This run uses the IHP SG13G2 PDK with a modified .lib file. The gates' delay, capacitance and power values were changed, so the results differ from those of the original IHP SG13G2. The other PDK files (.lef, .gds, wire RC) are unchanged.

==> config.mk <==
export PLATFORM = ihp-sg13g2
export DESIGN_NAME = cpu_supervisor
export DESIGN_NICKNAME = d
export VERILOG_FILES = /design/src/rtl/cpu_supervisor.sv
export SDC_FILE = /design/constraint.sdc
export NUM_CORES = 1
export LEC_CHECK = 0
export BUFFER_PORTS_ARGS = -buffer_cell sg13g2_buf_2
export CAP_MARGIN = 30
export CORE_UTILIZATION = 45
export CTS_BUF_LIST = sg13g2_buf_8
export CTS_CLUSTER_SIZE = 5
export DETAILED_ROUTE_END_ITERATION = 16
export LIB_FILES = /design/modified/sg13g2_stdcell_typ_1p20V_25C.lib
export PLACE_DENSITY = 0.71
export SYNTH_ARGS = -nofsm -noshare
export SYNTH_HDL_FRONTEND = slang
export SYNTH_SLANG_ARGS = --single-unit
==> constraint.sdc <==
create_clock -name clk -period 6.6 [get_ports clk]
set_clock_uncertainty 0.1 [all_clocks]
set_input_delay 0.66 -clock clk [delete_from_list [all_inputs] [get_ports clk]]
set_output_delay 0.66 -clock clk [all_outputs]
set_load 0.005 [all_outputs]
==> src/rtl/cpu_supervisor.sv <==
// Arbitrates memory between a CPU and a debug monitor; runs HALT/READ/WRITE/RUN monitor commands.
// Latency: WRITE done +2, READ done +3, RUN done +2 cycles from accept; mon_ready only in PARKED/RUNNING.
module cpu_supervisor #(
    parameter int addr_width = 9
) (
    input  logic                  clk,
    input  logic                  reset,
    input  logic [addr_width-1:0] cpu_raddr,
    input  logic [addr_width-1:0] cpu_waddr,
    input  logic [7:0]            cpu_data_in,
    input  logic                  cpu_write,
    input  logic                  cpu_halted,
    output logic                  cpu_reset,
    output logic                  cpu_halt,
    output logic [addr_width-1:0] cpu_start_address,
    output logic [addr_width-1:0] mem_raddr,
    output logic [addr_width-1:0] mem_waddr,
    output logic [7:0]            mem_data_in,
    output logic                  mem_write,
    input  logic [7:0]            mem_data_out,
    input  logic                  mon_valid,
    input  logic [1:0]            mon_op,
    input  logic [addr_width-1:0] mon_addr,
    input  logic [7:0]            mon_wdata,
    output logic                  mon_ready,
    output logic                  mon_done,
    output logic [7:0]            mon_rdata,
    output logic                  cpu_running,
    output logic                  cpu_stopped
);

    typedef enum logic [2:0] {
        PARKED, RUNNING, HALTING, RD_WAIT, RD_CAP, WR, RELEASE
    } state_t;

    localparam logic [1:0] OP_HALT  = 2'd0;
    localparam logic [1:0] OP_READ  = 2'd1;
    localparam logic [1:0] OP_WRITE = 2'd2;
    localparam logic [1:0] OP_RUN   = 2'd3;

    state_t                state_q, state_d;
    logic                  owner_cpu_q, owner_cpu_d;
    logic                  cpu_reset_q, cpu_reset_d;
    logic                  cpu_halt_q, cpu_halt_d;
    logic [addr_width-1:0] start_q, start_d;
    logic [addr_width-1:0] raddr_q, raddr_d;
    logic [addr_width-1:0] waddr_q, waddr_d;
    logic [7:0]            wdata_q, wdata_d;
    logic                  mwrite_q, mwrite_d;
    logic                  done_q, done_d;
    logic [7:0]            rdata_q, rdata_d;
    // Command taken while the CPU ran; replayed from PARKED once ownership returns
    logic                  pend_q, pend_d;
    logic [1:0]            pop_q, pop_d;
    logic [addr_width-1:0] paddr_q, paddr_d;
    logic [7:0]            pwdata_q, pwdata_d;

    logic                  accept;
    logic                  cmd_go;
    logic [1:0]            cmd_op;
    logic [addr_width-1:0] cmd_addr;
    logic [7:0]            cmd_wdata;

    assign mon_ready = ((state_q == PARKED) && !pend_q) || (state_q == RUNNING);
    assign accept    = mon_valid && mon_ready;
    assign cmd_go    = pend_q || accept;
    assign cmd_op    = pend_q ? pop_q    : mon_op;
    assign cmd_addr  = pend_q ? paddr_q  : mon_addr;
    assign cmd_wdata = pend_q ? pwdata_q : mon_wdata;

    always_comb begin
        state_d     = state_q;
        owner_cpu_d = owner_cpu_q;
        cpu_reset_d = cpu_reset_q;
        cpu_halt_d  = cpu_halt_q;
        start_d     = start_q;
        raddr_d     = raddr_q;
        waddr_d     = waddr_q;
        wdata_d     = wdata_q;
        mwrite_d    = 1'b0;
        done_d      = 1'b0;
        rdata_d     = rdata_q;
        pend_d      = pend_q;
        pop_d       = pop_q;
        paddr_d     = paddr_q;
        pwdata_d    = pwdata_q;
        case (state_q)
            PARKED: begin
                if (cmd_go) begin
                    pend_d = 1'b0;
                    case (cmd_op)
                        OP_HALT:  done_d = 1'b1;
                        OP_READ: begin
                            raddr_d = cmd_addr;
                            state_d = RD_WAIT;
                        end
                        OP_WRITE: begin
                            waddr_d = cmd_addr;
                            wdata_d = cmd_wdata;
                            state_d = WR;
                        end
                        default: begin
                            start_d = cmd_addr;
                            state_d = RELEASE;
                        end
                    endcase
                end
            end
            RUNNING: begin
                if (accept) begin
                    pop_d      = mon_op;
                    paddr_d    = mon_addr;
                    pwdata_d   = mon_wdata;
                    cpu_halt_d = 1'b1;
                    state_d    = HALTING;
                end
            end
            HALTING: begin
                if (cpu_halted) begin
                    cpu_halt_d  = 1'b0;
                    cpu_reset_d = 1'b1;
                    owner_cpu_d = 1'b0;
                    state_d     = PARKED;
                    if (pop_q == OP_HALT) done_d = 1'b1;
                    else                  pend_d = 1'b1;
                end
            end
            RD_WAIT: state_d = RD_CAP;
            RD_CAP: begin
                rdata_d = mem_data_out;
                done_d  = 1'b1;
                state_d = PARKED;
            end
            WR: begin
                mwrite_d = 1'b1;
                done_d   = 1'b1;
                state_d  = PARKED;
            end
            RELEASE: begin
                cpu_reset_d = 1'b0;
                owner_cpu_d = 1'b1;
                done_d      = 1'b1;
                state_d     = RUNNING;
            end
            default: state_d = PARKED;
        endcase
    end

    always_ff @(posedge clk or posedge reset) begin
        if (reset) begin
            state_q     <= PARKED;
            owner_cpu_q <= 1'b0;
            cpu_reset_q <= 1'b1;
            cpu_halt_q  <= 1'b0;
            start_q     <= '0;
            raddr_q     <= '0;
            waddr_q     <= '0;
            wdata_q     <= '0;
            mwrite_q    <= 1'b0;
            done_q      <= 1'b0;
            rdata_q     <= '0;
            pend_q      <= 1'b0;
            pop_q       <= OP_HALT;
            paddr_q     <= '0;
            pwdata_q    <= '0;
        end else begin
            state_q     <= state_d;
            owner_cpu_q <= owner_cpu_d;
            cpu_reset_q <= cpu_reset_d;
            cpu_halt_q  <= cpu_halt_d;
            start_q     <= start_d;
            raddr_q     <= raddr_d;
            waddr_q     <= waddr_d;
            wdata_q     <= wdata_d;
            mwrite_q    <= mwrite_d;
            done_q      <= done_d;
            rdata_q     <= rdata_d;
            pend_q      <= pend_d;
            pop_q       <= pop_d;
            paddr_q     <= paddr_d;
            pwdata_q    <= pwdata_d;
        end
    end

    // Ownership mux: the unselected side can never reach the memory port
    assign mem_raddr   = owner_cpu_q ? cpu_raddr   : raddr_q;
    assign mem_waddr   = owner_cpu_q ? cpu_waddr   : waddr_q;
    assign mem_data_in = owner_cpu_q ? cpu_data_in : wdata_q;
    assign mem_write   = owner_cpu_q ? cpu_write   : mwrite_q;

    assign cpu_reset         = cpu_reset_q;
    assign cpu_halt          = cpu_halt_q;
    assign cpu_start_address = start_q;
    assign mon_done          = done_q;
    assign mon_rdata         = rdata_q;
    assign cpu_running       = owner_cpu_q;
    assign cpu_stopped       = owner_cpu_q && cpu_halted;

endmodule

==> ihp-sg13g2_excerpts/config.mk <==
# Excerpt of ihp-sg13g2/config.mk
# The design's config.mk overrides what is set with ?=.
export DONT_USE_CELLS += \
sg13g2_lgcp_1 \
sg13g2_sighold \
sg13g2_slgcp_1 \
sg13g2_dfrbp_2
export MIN_ROUTING_LAYER    ?= Metal2
export MAX_ROUTING_LAYER    ?= Metal5
==> ihp-sg13g2_excerpts/tech.lef <==
# Excerpt of ihp-sg13g2/lef/sg13g2_tech.lef
LAYER Metal2
  TYPE ROUTING ;
  DIRECTION VERTICAL ;
  PITCH 0.48 ;
  WIDTH 0.20 ;
END Metal2
LAYER Metal3
  TYPE ROUTING ;
  DIRECTION HORIZONTAL ;
  PITCH 0.42 ;
  WIDTH 0.20 ;
END Metal3
LAYER Metal4
  TYPE ROUTING ;
  DIRECTION VERTICAL ;
  PITCH 0.48 ;
  WIDTH 0.20 ;
END Metal4
LAYER Metal5
  TYPE ROUTING ;
  DIRECTION HORIZONTAL ;
  PITCH 0.42 ;
  WIDTH 0.20 ;
END Metal5
# Excerpt of ihp-sg13g2/lef/sg13g2_stdcell.lef
SITE CoreSite
  CLASS CORE ;
  SIZE 0.48 BY 3.78 ;
END CoreSite
==> ihp-sg13g2_excerpts/setRC.tcl <==
# Excerpt of ihp-sg13g2/setRC.tcl
# Resistance in kohm and capacitance in pF, per um of wire. Final timing uses extracted values instead.
set_layer_rc -layer Metal2 -resistance 2.53519E-03 -capacitance 1.69121E-04
set_layer_rc -layer Metal3 -resistance 1.54329E-03 -capacitance 1.82832E-04
set_layer_rc -layer Metal4 -resistance 6.31424E-04 -capacitance 1.66454E-04
set_layer_rc -layer Metal5 -resistance 6.84051E-04 -capacitance 8.57431E-05
set_wire_rc -signal -resistance 2.07259E-03 -capacitance 1.73072E-04
set_wire_rc -clock -resistance 2.48603E-03 -capacitance 1.44812E-04
==> ihp-sg13g2_excerpts/modified/cells.lib <==
/* modified .lib (not the original values) */
/* An excerpt, not the whole library; the values are the modified ones that the flow read. It holds,
   for a selection of cell families, the type with the most instances after synthesis of run 1. It
   also covers part of the worst setup path after layout of run 1. Delay tables are given for some
   arcs of that path, cut to the rows and columns near its slews and loads. Where several tables fit
   an arc's edges, the slowest sets its delay; tables that set no delay on this path are left out.
   The other tables are samples, cut to their first index points. Everything else is left out. */
/* /design/modified/sg13g2_stdcell_typ_1p20V_25C.lib (modified) */
library (sg13g2_stdcell_typ_1p20V_25C) {
  delay_model : table_lookup;
  capacitive_load_unit (1,pf);
  leakage_power_unit : "1pW";
  time_unit : "1ns";
  voltage_unit : "1V";
  input_threshold_pct_fall : 50;
  input_threshold_pct_rise : 50;
  nom_voltage : 1.2;
  output_threshold_pct_fall : 50;
  output_threshold_pct_rise : 50;
  slew_lower_threshold_pct_fall : 20;
  slew_lower_threshold_pct_rise : 20;
  slew_upper_threshold_pct_fall : 80;
  slew_upper_threshold_pct_rise : 80;
  power_lut_template (POWER_7x7ds1) {
    variable_1 : input_transition_time;
    variable_2 : total_output_net_capacitance;
  }
  lu_table_template (TIMING_DELAY_7x7ds1) {
    variable_1 : input_net_transition;
    variable_2 : total_output_net_capacitance;
  }
  power_lut_template (passive_POWER_7x1ds1) {
    variable_1 : input_transition_time;
  }
  cell (sg13g2_a21oi_1) {
    area : 9.072;
    cell_leakage_power : 91.5816;
    pin (Y) {
      direction : "output";
      function : "!((A1*A2)+B1)";
      timing () {
        related_pin : "A1";
        timing_sense : negative_unate;
        timing_type : combinational;
        cell_rise (TIMING_DELAY_7x7ds1) {
          index_1 ("0.0186, 0.0966, 0.174");
          index_2 ("0.001, 0.0234");
          values ( \
            "0.0900676, 0.34311", \
            "0.139484, 0.405431", \
            "0.166534, 0.457828" \
          );
        }
      }
    }
    pin (A1) {
      direction : "input";
      capacitance : 0.00319476;
    }
    pin (A2) {
      direction : "input";
      capacitance : 0.00323246;
    }
    pin (B1) {
      direction : "input";
      capacitance : 0.00305099;
    }
  }
  cell (sg13g2_and3_1) {
    area : 12.7008;
    cell_leakage_power : 107.063;
    pin (X) {
      direction : "output";
      function : "(A*B*C)";
      timing () {
        related_pin : "A";
        timing_sense : positive_unate;
        timing_type : combinational;
        cell_rise (TIMING_DELAY_7x7ds1) {
          index_1 ("0.0186, 0.0966, 0.174");
          index_2 ("0.001, 0.0234, 0.039");
          values ( \
            "0.0988904, 0.182059, 0.230418", \
            "0.13387, 0.2176, 0.266276", \
            "0.159334, 0.244752, 0.293453" \
          );
        }
      }
    }
    pin (A) {
      direction : "input";
      capacitance : 0.00322036;
    }
    pin (B) {
      direction : "input";
      capacitance : 0.0031933;
    }
    pin (C) {
      direction : "input";
      capacitance : 0.00320355;
    }
  }
  cell (sg13g2_buf_1) {
    area : 7.2576;
    pin (X) {
      direction : "output";
      function : "A";
      timing () {
        related_pin : "A";
        timing_sense : positive_unate;
        timing_type : combinational;
        cell_rise (TIMING_DELAY_7x7ds1) {
          index_1 ("0.0966, 0.174, 0.3294, 0.6408, 1.263");
          index_2 ("0.039, 0.0648, 0.108");
          values ( \
            "0.366462, 0.502911, 0.731546", \
            "0.407252, 0.54393, 0.772259", \
            "0.467753, 0.603814, 0.831875", \
            "0.555022, 0.69091, 0.918124", \
            "0.680586, 0.815389, 1.04291" \
          );
        }
      }
    }
    pin (A) {
      direction : "input";
      capacitance : 0.00251236;
    }
  }
  cell (sg13g2_buf_2) {
    area : 9.072;
    pin (X) {
      direction : "output";
      function : "A";
      timing () {
        related_pin : "A";
        timing_sense : positive_unate;
        timing_type : combinational;
        cell_fall (TIMING_DELAY_7x7ds1) {
          index_1 ("0.0186, 0.0966");
          index_2 ("0.001, 0.0468");
          values ( \
            "0.115991, 0.232879", \
            "0.184925, 0.304283" \
          );
        }
      }
    }
    pin (A) {
      direction : "input";
      capacitance : 0.00290738;
    }
  }
  cell (sg13g2_buf_8) {
    area : 23.5872;
    cell_leakage_power : 574.933;
    pin (X) {
      direction : "output";
      function : "A";
    }
    pin (A) {
      direction : "input";
      capacitance : 0.00950802;
    }
  }
  cell (sg13g2_dfrbpq_1) {
    area : 48.9888;
    cell_leakage_power : 321.625;
    pin (Q) {
      direction : "output";
      function : "IQ";
      timing () {
        related_pin : "CLK";
        timing_sense : non_unate;
        timing_type : rising_edge;
        cell_rise (TIMING_DELAY_7x7ds1) {
          index_1 ("0.0186, 0.0966");
          index_2 ("0.0234, 0.039");
          values ( \
            "0.325687, 0.389362", \
            "0.381762, 0.445607" \
          );
        }
      }
    }
    pin (CLK) {
      direction : "input";
      capacitance : 0.00293586;
      internal_power () {
        rise_power (passive_POWER_7x1ds1) {
          index_1 ("0.0186, 0.0966, 0.174");
          values ( \
            "0.0108259, 0.0104473, 0.0104732" \
          );
        }
      }
    }
    pin (D) {
      direction : "input";
      capacitance : 0.0015048;
    }
    pin (RESET_B) {
      direction : "input";
      capacitance : 0.00539186;
    }
    ff (IQ,IQN) {
      clear : "RESET_B'";
      clocked_on : "CLK";
      next_state : "D";
    }
  }
  cell (sg13g2_inv_1) {
    area : 5.4432;
    cell_leakage_power : 27.7214;
    pin (Y) {
      direction : "output";
      function : "!(A)";
      timing () {
        related_pin : "A";
        timing_sense : negative_unate;
        timing_type : combinational;
        cell_rise (TIMING_DELAY_7x7ds1) {
          index_1 ("0.0186, 0.0966, 0.174");
          index_2 ("0.001, 0.0234, 0.039");
          values ( \
            "0.0382503, 0.157908, 0.238335", \
            "0.0740901, 0.236925, 0.320556", \
            "0.0919943, 0.299516, 0.392901" \
          );
        }
      }
    }
    pin (A) {
      direction : "input";
      capacitance : 0.00260938;
    }
  }
  cell (sg13g2_mux2_1) {
    area : 18.144;
    cell_leakage_power : 197.071;
    pin (X) {
      direction : "output";
      function : "(!S*A0)+(S*A1)";
      timing () {
        related_pin : "S";
        timing_sense : negative_unate;
        timing_type : combinational;
        when : "(A0 * !A1)";
        cell_fall (TIMING_DELAY_7x7ds1) {
          index_1 ("0.174, 0.3294, 0.6408");
          index_2 ("0.001, 0.0234");
          values ( \
            "0.218391, 0.292843", \
            "0.252874, 0.327432", \
            "0.303311, 0.377897" \
          );
        }
      }
      internal_power () {
        related_pin : "S";
        rise_power (POWER_7x7ds1) {
          index_1 ("0.0186, 0.0966, 0.174");
          index_2 ("0.001, 0.0234");
          values ( \
            "0.00653527, 0.00680931", \
            "0.00646951, 0.00672965", \
            "0.00644705, 0.00665621" \
          );
        }
      }
    }
    pin (A0) {
      direction : "input";
      capacitance : 0.00386496;
    }
    pin (A1) {
      direction : "input";
      capacitance : 0.00400961;
    }
    pin (S) {
      direction : "input";
      capacitance : 0.00701993;
    }
  }
  cell (sg13g2_nand2_1) {
    area : 7.2576;
    cell_leakage_power : 47.9349;
    pin (Y) {
      direction : "output";
      function : "!(A*B)";
      timing () {
        related_pin : "A";
        timing_sense : negative_unate;
        timing_type : combinational;
        cell_rise (TIMING_DELAY_7x7ds1) {
          index_1 ("0.0186, 0.0966, 0.174");
          index_2 ("0.001, 0.0234, 0.039");
          values ( \
            "0.0306693, 0.117261, 0.17563", \
            "0.0590026, 0.174843, 0.235293", \
            "0.0731421, 0.220466, 0.288136" \
          );
        }
      }
    }
    pin (A) {
      direction : "input";
      capacitance : 0.00352083;
    }
    pin (B) {
      direction : "input";
      capacitance : 0.00363331;
    }
  }
  cell (sg13g2_nor2b_1) {
    area : 9.072;
    cell_leakage_power : 80.76;
    pin (Y) {
      direction : "output";
      function : "!(A+!B_N)";
      timing () {
        related_pin : "A";
        timing_sense : negative_unate;
        timing_type : combinational;
        cell_rise (TIMING_DELAY_7x7ds1) {
          index_1 ("0.0186, 0.0966");
          index_2 ("0.001, 0.0234, 0.039");
          values ( \
            "0.0709972, 0.337857, 0.519095", \
            "0.117091, 0.408754, 0.590222" \
          );
        }
      }
    }
    pin (A) {
      direction : "input";
      capacitance : 0.00350818;
    }
    pin (B_N) {
      direction : "input";
      capacitance : 0.00271912;
    }
  }
  cell (sg13g2_o21ai_1) {
    area : 9.072;
    cell_leakage_power : 103.845;
    pin (Y) {
      direction : "output";
      function : "!((A1+A2)*B1)";
      timing () {
        related_pin : "A1";
        timing_sense : negative_unate;
        timing_type : combinational;
        cell_rise (TIMING_DELAY_7x7ds1) {
          index_1 ("0.0186, 0.0966, 0.174");
          index_2 ("0.001, 0.0234");
          values ( \
            "0.0761993, 0.254935", \
            "0.108697, 0.291876", \
            "0.129828, 0.323492" \
          );
        }
      }
      internal_power () {
        related_pin : "B1";
        rise_power (POWER_7x7ds1) {
          index_1 ("0.0186, 0.0966");
          index_2 ("0.001, 0.0234, 0.039");
          values ( \
            "0.00163983, 0.00213711, 0.00212973", \
            "0.00149133, 0.00190857, 0.0019463" \
          );
        }
      }
    }
    pin (A1) {
      direction : "input";
      capacitance : 0.00380985;
    }
    pin (A2) {
      direction : "input";
      capacitance : 0.00377488;
    }
    pin (B1) {
      direction : "input";
      capacitance : 0.00362688;
    }
  }
  cell (sg13g2_or2_1) {
    area : 9.072;
    cell_leakage_power : 50.5538;
    pin (X) {
      direction : "output";
      function : "(A+B)";
      timing () {
        related_pin : "A";
        timing_sense : positive_unate;
        timing_type : combinational;
        cell_rise (TIMING_DELAY_7x7ds1) {
          index_1 ("0.0186, 0.0966, 0.174");
          index_2 ("0.001, 0.0234, 0.039");
          values ( \
            "0.0868047, 0.188405, 0.255292", \
            "0.144037, 0.246443, 0.313412", \
            "0.180945, 0.284691, 0.351596" \
          );
        }
      }
    }
    pin (A) {
      direction : "input";
      capacitance : 0.00313531;
    }
    pin (B) {
      direction : "input";
      capacitance : 0.00291734;
    }
  }
}
The following results are with the modified .lib, not the original.
# The excerpt's cells in the synthesized netlist of run 1
# lib_cell n area_um2
set synth_cells_by_type {}
lappend synth_cells_by_type {mux2_1 106 1923.3}
lappend synth_cells_by_type {dfrbpq_1 71 3478.2}
lappend synth_cells_by_type {o21ai_1 12 108.9}
lappend synth_cells_by_type {nand2_1 8 58.1}
lappend synth_cells_by_type {a21oi_1 7 63.5}
lappend synth_cells_by_type {inv_1 7 38.1}
lappend synth_cells_by_type {nor2b_1 5 45.4}
lappend synth_cells_by_type {buf_8 4 94.3}
lappend synth_cells_by_type {buf_2 4 36.3}
lappend synth_cells_by_type {buf_1 3 21.8}
lappend synth_cells_by_type {or2_1 2 18.1}
lappend synth_cells_by_type {and3_1 1 12.7}
lappend synth_cells_by_type {{types not in the excerpt (14)} 26 315.7}
lappend synth_cells_by_type {{all cells} 256 6214.3}

# Cell delays on the worst setup path of the routed design of run 1
# With extracted wires. A load is pins plus wire; the timer also models wire resistance, so a delay can differ from the table's value at that load.
dict set report layout_launch {
  path_type {register to output}
  launch_clk_at_ns 0.4910
}
# lib_cell pins edge_in_out input_wire_delay_ns input_slew_ns fanout output_load_pF arc_delay_ns t_out_ns
set layout_arcs {}
lappend layout_arcs {dfrbpq_1 CLK->Q rise->rise 0.0000 0.0634 5 0.0312 0.3897 0.8808}
lappend layout_arcs {buf_1 A->X rise->rise 0.0002 0.1942 7 0.0579 0.5144 1.3954}
lappend layout_arcs {buf_1 A->X rise->rise 0.0015 0.4564 8 0.0636 0.6325 2.0294}
lappend layout_arcs {mux2_1 S->X rise->fall 0.0009 0.5008 1 0.0040 0.2905 2.3208}
lappend layout_arcs {buf_2 A->X fall->fall 0.0000 0.0461 1 0.0087 0.1602 2.4810}
dict set report layout_path_end {
  arrival_time_ns 2.4811
  required_ns 5.8400
  path_slack_ns 3.3589
}

The following results are with the modified .lib, not the original.
==> metrics.md, run 1 <==
| Metric | Value |
|---|---|
| WP data required | 5840 ps |
| Minimum clock period | 3240 ps |
| Reg2reg path depth | 5 |
| FF-to-FF setup slack | 3650 ps |
| Die Y | 153 um |
| Post-synth top area cell | dfrbpq_1 |
| CP Class | flip-flop to output port |
| ANT nets after route | 0 |
| PortBufs | 107 |
| Die area | 23300 um2 |
| Max-fanout violation count | 1 |
| Max cap viols | 0 |
| Clock Path Buffers | 2 |
| Worst-path maximum fanout | 8 |
| Final setup violation count | 0 |
| Root Driver | buf_8 |
| Ratio of cells with drive above 1 in the final layout | 32.1% |
| CTS Hold Bufs | 0 |
| Failing checks | fanout limit |
| Starting Density | between 40% and 50% |
| Worst slew pin tran | 588 ps |
| Min-Delay Path Depth | 2 |
| Mean Syn Cell Area | approximately 24 um2 |
| Top cell by count, worst path | buf_1 |
| Critical R2R Launch | state_q[1] |
| Crit path DAT | 2480 ps |
| Seq cells post-synth | 71 |
| Vias in the first global route | 2610 |
| Finished Cell Area | 7570 um2 |
| Tap cells | 0 |
| Worst min-delay path class | primary input to flip-flop |
| Vias per cell | slightly below 6 |
| Post-placement cell count | about 370 |
| Most common library cells after synthesis | mux2_1, dfrbpq_1, o21ai_1 |
| Setup_tns | 0 ps |
| Clock tree sinks | 71 |
| CTS tree | done |
| Vias | 2325 |
| Top FF cell, synth | dfrbpq_1 |
| Antenna cell count | 0 |
| Synth area leaders | dfrbpq_1, mux2_1, o21ai_1 |
| Max Freq | 0.309 GHz |
| Final wirelength | 11800 um |
| Library cells used by synthesis | 26 |
| Synthesized area | 6210 um2 |
| Wire per inst | 29.5 um |
| Hold Path Sink | mon_rdata[7] |
| Syn Nets | approximately 310 |
| Final GP Congestion | 0.507 |
| Core area | roughly 13000 um2 |
| Cells after Synth | 256 |
| Top-area cell type share of the netlist area | 56.0% |
| Utilization after layout | 57.0% |
| Worst setup SP type | flip-flop |
| H-Tree Depth | 4 |
| Slew Limit Fails | 0 |
| Iteration-0 DRC Markers | 84 |
| Pre-antenna DRT Iters | 4 |
| Total I/O pin count | roughly 110 |
| WP buf/inv | 3 |
| Slowest-stage cell, CP | buf_1 |
| Cts repair resizes | 0 |
| First-pass GRT wire length | 18200 um |
| Worst-path cell chain | buf_1 -> buf_1 -> mux2_1 -> buf_2 |
| Total power | about 1.7 mW |
| DRC | 0 |
| Hold_sp | mem_data_out[7] |
| CP endpoint kind | output port |
| Register area share after synthesis | 56.0% |
| RSZ-0062 raised after global routing | no |
| Pwr dens | between 200 and 250 nW/um2 |
| GRT overflow | 0 |
| Delay-heaviest family, CP | buffers and inverters |
| Worst-Skew Late Latency | roughly 500 ps |
| Slew Limit Headroom | 76.6% |
| Count leader, synth | mux2_1 |
| Layout Nets | 450 |
| Leakage power | 362 nW |
| Hpwl dp | around 9400 um |
| Row count | 30 |
| Status | finished, violations left |
| Num CTS Buffers | 17 |
| Fin. Hold Viols | 0 |
| GRT Total Usage | just over 7% |
| Antenna violations before repair | 0 |
| Syn. warnings | 1 |
| Area grow syn2layout | 21.8% |
| Placed inst area | 7120 um2 |
| Setup bufs post-CTS | 0 |
| Die X | 153 um |
| Final period util | between 40% and 50% |
| Critical R2R Capture | paddr_q[6] |
| Non-Filler Instances | between 300 and 400 |
| Clock-pin slew on the worst setup and hold paths | 60 ps |
| Max IR drop VDD | 4140 uV |
| Crit path largest cell delay | 630 ps |
| Largest net degree at the start of global routing | 17 |
## power by group
group          internal, mW  switching (mW)  total [mW]
clock network         0.156           0.123       0.279
logic                 0.265           0.236       0.501
registers             0.851          0.0940       0.945
## final cells by class
class / instances / area, um2
clock inverter: 9 / 49.0
multi-input combinational: 161 / 2430
fill: 691 / 5710
sequential: 71 / 3480
inverter: 8 / 49.0
clock buffer: 17 / 401
timing repair buffer: 133 / 1160
## cells in the final DEF (no fill, tap or decap), types with 2 or more instances in the layout
| cell | instances |
|---|---|
| o21ai_1 | 12 |
| a21oi_1 | 7 |
| nor2_1 | 5 |
| nor3_1 | 3 |
| dfrbpq_1 | 71 |
| nand3_1 | 2 |
| nand2_1 | 8 |
| or2_1 | 2 |
| nor2b_1 | 5 |
| nand2b_1 | 2 |
| buf_2 | 107 |
| nor2_2 | 2 |
| mux2_1 | 106 |
| buf_1 | 26 |
| inv_1 | 16 |
| buf_8 | 17 |
## metal layers
metal / up-vias / share of wire (%) / GRT usage (%) / wire length, um
Metal2: 1056 / 57 / 18.8 / 6760
Metal1: 1243 / - / - / -
Metal3: 26 / 42 / 10.7 / 4900
Metal5: - / 0 / 0 / 0
Metal4: 0 / 1.1 / 0 / 133
## cells by family (layout without fill, tap and decap cells)
logic type             Yosys count  after routing  share of synthesized area [%]
AOI/OAI and AO/OA               20             20                           2.95
buffers and inverters           24            167                           4.91
DFF                             71             71                           56.0
muxes                          106            106                           30.9
and+or+nand+nor                 35             35                           5.23
## state kept, by name (all words and copies together), names as in the netlist
| name | count |
|---|---|
| state_q | 3 |
| cpu_running | 1 |
| pop_q | 2 |
| paddr_q | 9 |
| mwrite_q | 1 |
| pwdata_q | 8 |
| waddr_q | 9 |
| mon_done | 1 |
| cpu_halt | 1 |
| mon_rdata | 8 |
| raddr_q | 9 |
| wdata_q | 8 |
| pend_q | 1 |
| cpu_reset | 1 |
| cpu_start_address | 9 |
## worst register-to-register path: stages, from the launching register on
cell	delay [ps]
dfrbpq_1	380
nor2b_1	380
nand2_1	600
buf_1	570
buf_1	520
mux2_1	240
## worst max path at each step
stage | start | to | slack (ps) | cells past startpoint
final | cpu_running | mem_waddr[7] | 3360 | 4
after detailed placement | mon_valid | pwdata_q[1] | 3160 | 6
after global placement | mon_valid | pwdata_q[0] | 3350 | 6
after CTS | cpu_running | mem_raddr[5] | 3280 | 4
after floorplan | reset | cpu_halt | 2940 | 1
after global routing | cpu_running | mem_raddr[5] | 3120 | 4
## stage by stage
stage / hold WS (ps) / worst slack [ps]
5_1_grt: 289 / 3120
3_3_place_gp: 336 / 3350
4_1_cts: 320 / 3280
3_5_place_dp: 336 / 3160
2_1_floorplan: 320 / 2940
6_report: 346 / 3360
No activity file was read; power rests on OpenSTA's default activity.
==> run 2: changes to the inputs <==
Settings changed: PLACE_DENSITY 0.71 to 0.74.
Clock period 6.6 ns to 2.65 ns, I/O delays scaled along.
The following results are with the modified .lib, not the original.
==> run 2 against run 1 <==
Against the previous run:
- the run still ends with fanout limit unresolved
- non-clock buffer count up 32
- utilization rose by 4.1 points
- global-route usage rose by 0.14 points
- power grew to 2.5 times the previous value
- highest routed layer unchanged
- sequential power rose to 2.5 times the previous value
==> metrics.md, run 2 (same netlist as run 1, synthesis figures left out) <==
| Metric | Value |
|---|---|
| Vias | 2538 (+9.2%) |
| H-Tree Depth | 4 (unchanged) |
| Leading cell types in the layout, fill and taps excluded | buf_2, mux2_1, dfrbpq_1, dlygate4sd3_1, buf_8 |
| Max-fanout violation count | 1 (unchanged) |
| Worst slew pin tran | 561 ps (-26.3 ps) |
| Fin. Hold Viols | 0 (unchanged) |
| CTS tree | done |
| Clock-pin slew on the worst setup and hold paths | 60 ps (about the same) |
| Antenna violations before repair | 0 (unchanged) |
| WP data required | 2870 ps (-2970 ps) |
| Worst-path cell chain | dlygate4sd3_1 -> buf_2 -> nor2b_1 -> a22oi_1 -> or2_1 -> buf_2 -> mux2_1 |
| GRT Total Usage | 7.28% (+0.14 points) |
| Starting Density | 46.8% (unchanged) |
| Final GP Congestion | 0.539 (+6.4%) |
| Setup_tns | 0 ps (unchanged) |
| Clock Path Buffers | 2 (unchanged) |
| Failing checks | fanout limit |
| Slew Limit Headroom | 77.6% (+1.1 points) |
| ANT nets after route | 0 (unchanged) |
| Setup bufs post-CTS | 0 (unchanged) |
| Max Freq | 0.420 GHz |
| Leakage power | 344 nW (-4.8%) |
| Max cap viols | 0 (unchanged) |
| WP buf/inv | 3 (unchanged) |
| Slowest-stage cell, CP | dlygate4sd3_1 |
| Num CTS Buffers | 17 (unchanged) |
| Top cell by count, worst path | buf_2 |
| Row count | 30 (unchanged) |
| Worst-path maximum fanout | 8 (unchanged) |
| Core area | 13300 um2 (unchanged) |
| Area occupied by multi-input gates | 2430 um2 (unchanged) |
| Crit path DAT | 2600 ps (+120 ps) |
| Pre-antenna DRT Iters | 4 (unchanged) |
| Final wirelength | 12200 um (+3.6%) |
| Minimum clock period | 2380 ps |
| Crit path largest cell delay | 660 ps (+30 ps) |
| Most common library cell in the layout ignoring fill and taps | buf_2 |
| CP Class | primary input to flip-flop |
| Hpwl dp | 9440 um (about the same) |
| Layout Nets | 482 (+7.1%) |
| Status | finished, violations left |
| RSZ-0062 raised after global routing | no |
| Antenna cell count | 0 (unchanged) |
| FILL cells | 633 (-8.4%) |
| Vias per cell | 5.89 (+1.1%) |
| Delay-heaviest family, CP | buffers and inverters |
| Die X | 153 um (unchanged) |
| Worst min-delay path class | primary input to flip-flop |
| Root Driver | buf_8 |
| Register area | 3480 um2 (about the same) |
| Iteration-0 DRC Markers | 137 (+63%) |
| Die area | 23300 um2 (unchanged) |
| CP endpoint kind | flip-flop |
| Largest net degree at the start of global routing | 17 (unchanged) |
| Pwr dens | 535 nW/um2 (+130%) |
| Wire per inst | 28.3 um (-4.1%) |
| Worst-Skew Late Latency | 490 ps (about the same) |
| Non-Filler Instances | 431 (+8.0%) |
| First-pass GRT wire length | 18700 um (+3.2%) |
| Final period util | about nine tenths |
| Die Y | 153 um (unchanged) |
| Area grow syn2layout | 30.6% |
| Vias in the first global route | 2778 (+6.4%) |
| Slew Limit Fails | 0 (unchanged) |
| Post-placement cell count | 378 (+1.3%) |
| GRT overflow | 0 (unchanged) |
| Ratio of cells with drive above 1 in the final layout | 33.4% (+1.3 points) |
| DRC | 0 (unchanged) |
| Clock tree sinks | 71 (unchanged) |
| Final setup violation count | 0 (unchanged) |
| Worst setup SP type | primary input |
| Tap cells | 0 (unchanged) |
| PortBufs | 107 (unchanged) |
| Max IR drop VDD | 5470 uV (+32%) |
| Total I/O pin count | 108 (unchanged) |
-- run 2: changes by cell type in the layout (fill, tap and decap cells not counted), sizes merged --
| cell | previous run | this run |
|---|---|---|
| buf | 150 | 155 |
| dlygate4sd3 | 0 | 27 |
-- run 2: final cells by class --
| type | count | area share (%) |
|---|---|---|
| sequential | 71 | 42.9 |
| multi-input combinational | 161 | 30.0 |
| timing repair buffer | 165 | 21.0 |
| clock buffer | 17 | 4.94 |
| inverter | 8 | 0.626 |
| clock inverter | 9 | 0.604 |
-- run 2: report_power, final --
part | internal, mW | switching [mW]
sequential | 2.12 | 0.259
combinational | 0.697 | 0.576
clock | 0.389 | 0.301
-- run 2: final timing paths --
| check | startpoint | to | slack, ps | depth (start not counted) |
|---|---|---|---|---|
| min in group asynchronous | reset | raddr_q[0] | 220 | 2 |
| min reg2reg | mon_rdata[1] | mon_rdata[1] | 360 | 1 |
| min | cpu_halted | cpu_halt | 180 | 4 |
| max | mon_op[0] | raddr_q[1] | 270 | 7 |
| max reg2reg | state_q[0] | paddr_q[4] | 340 | 5 |
| max in group asynchronous | reset | cpu_start_address[4] | 1250 | 4 |
-- run 2: metrics by stage --
step                      setup WS [ps]  area (um2)  hold slack (ps)  utilization (%)  total power, mW
final                               267        8110              184             61.1             4.34
after detailed placement            256        7220              336             54.4             3.68
after CTS                          28.4        8090             4.04             60.9             4.38
after global routing                177        8110              179             61.1             4.59
after floorplan                     643        6220              320                -             3.20
after global placement              396        7220              334             54.4             3.64
-- run 2: tightest hold or removal path, stage by stage --
cell	delay, ps
buf_2	150
nand3_1	100
nand2_1	110
o21ai_1	60
-- run 2: timing repair --
action	CTS	global route
endpoints found under the hold margin	26	1
resized for setup	0	2
hold buffers	26	1
endpoints found under the setup margin	0	21
-- run 2: metal layers --
layer	track usage, %	vias to the layer above	routed length [um]
Metal1	-	1311	-
Metal2	18.4	1172	6470
Metal3	11.6	55	5520
Metal4	0	0	223
Metal5	0	-	0
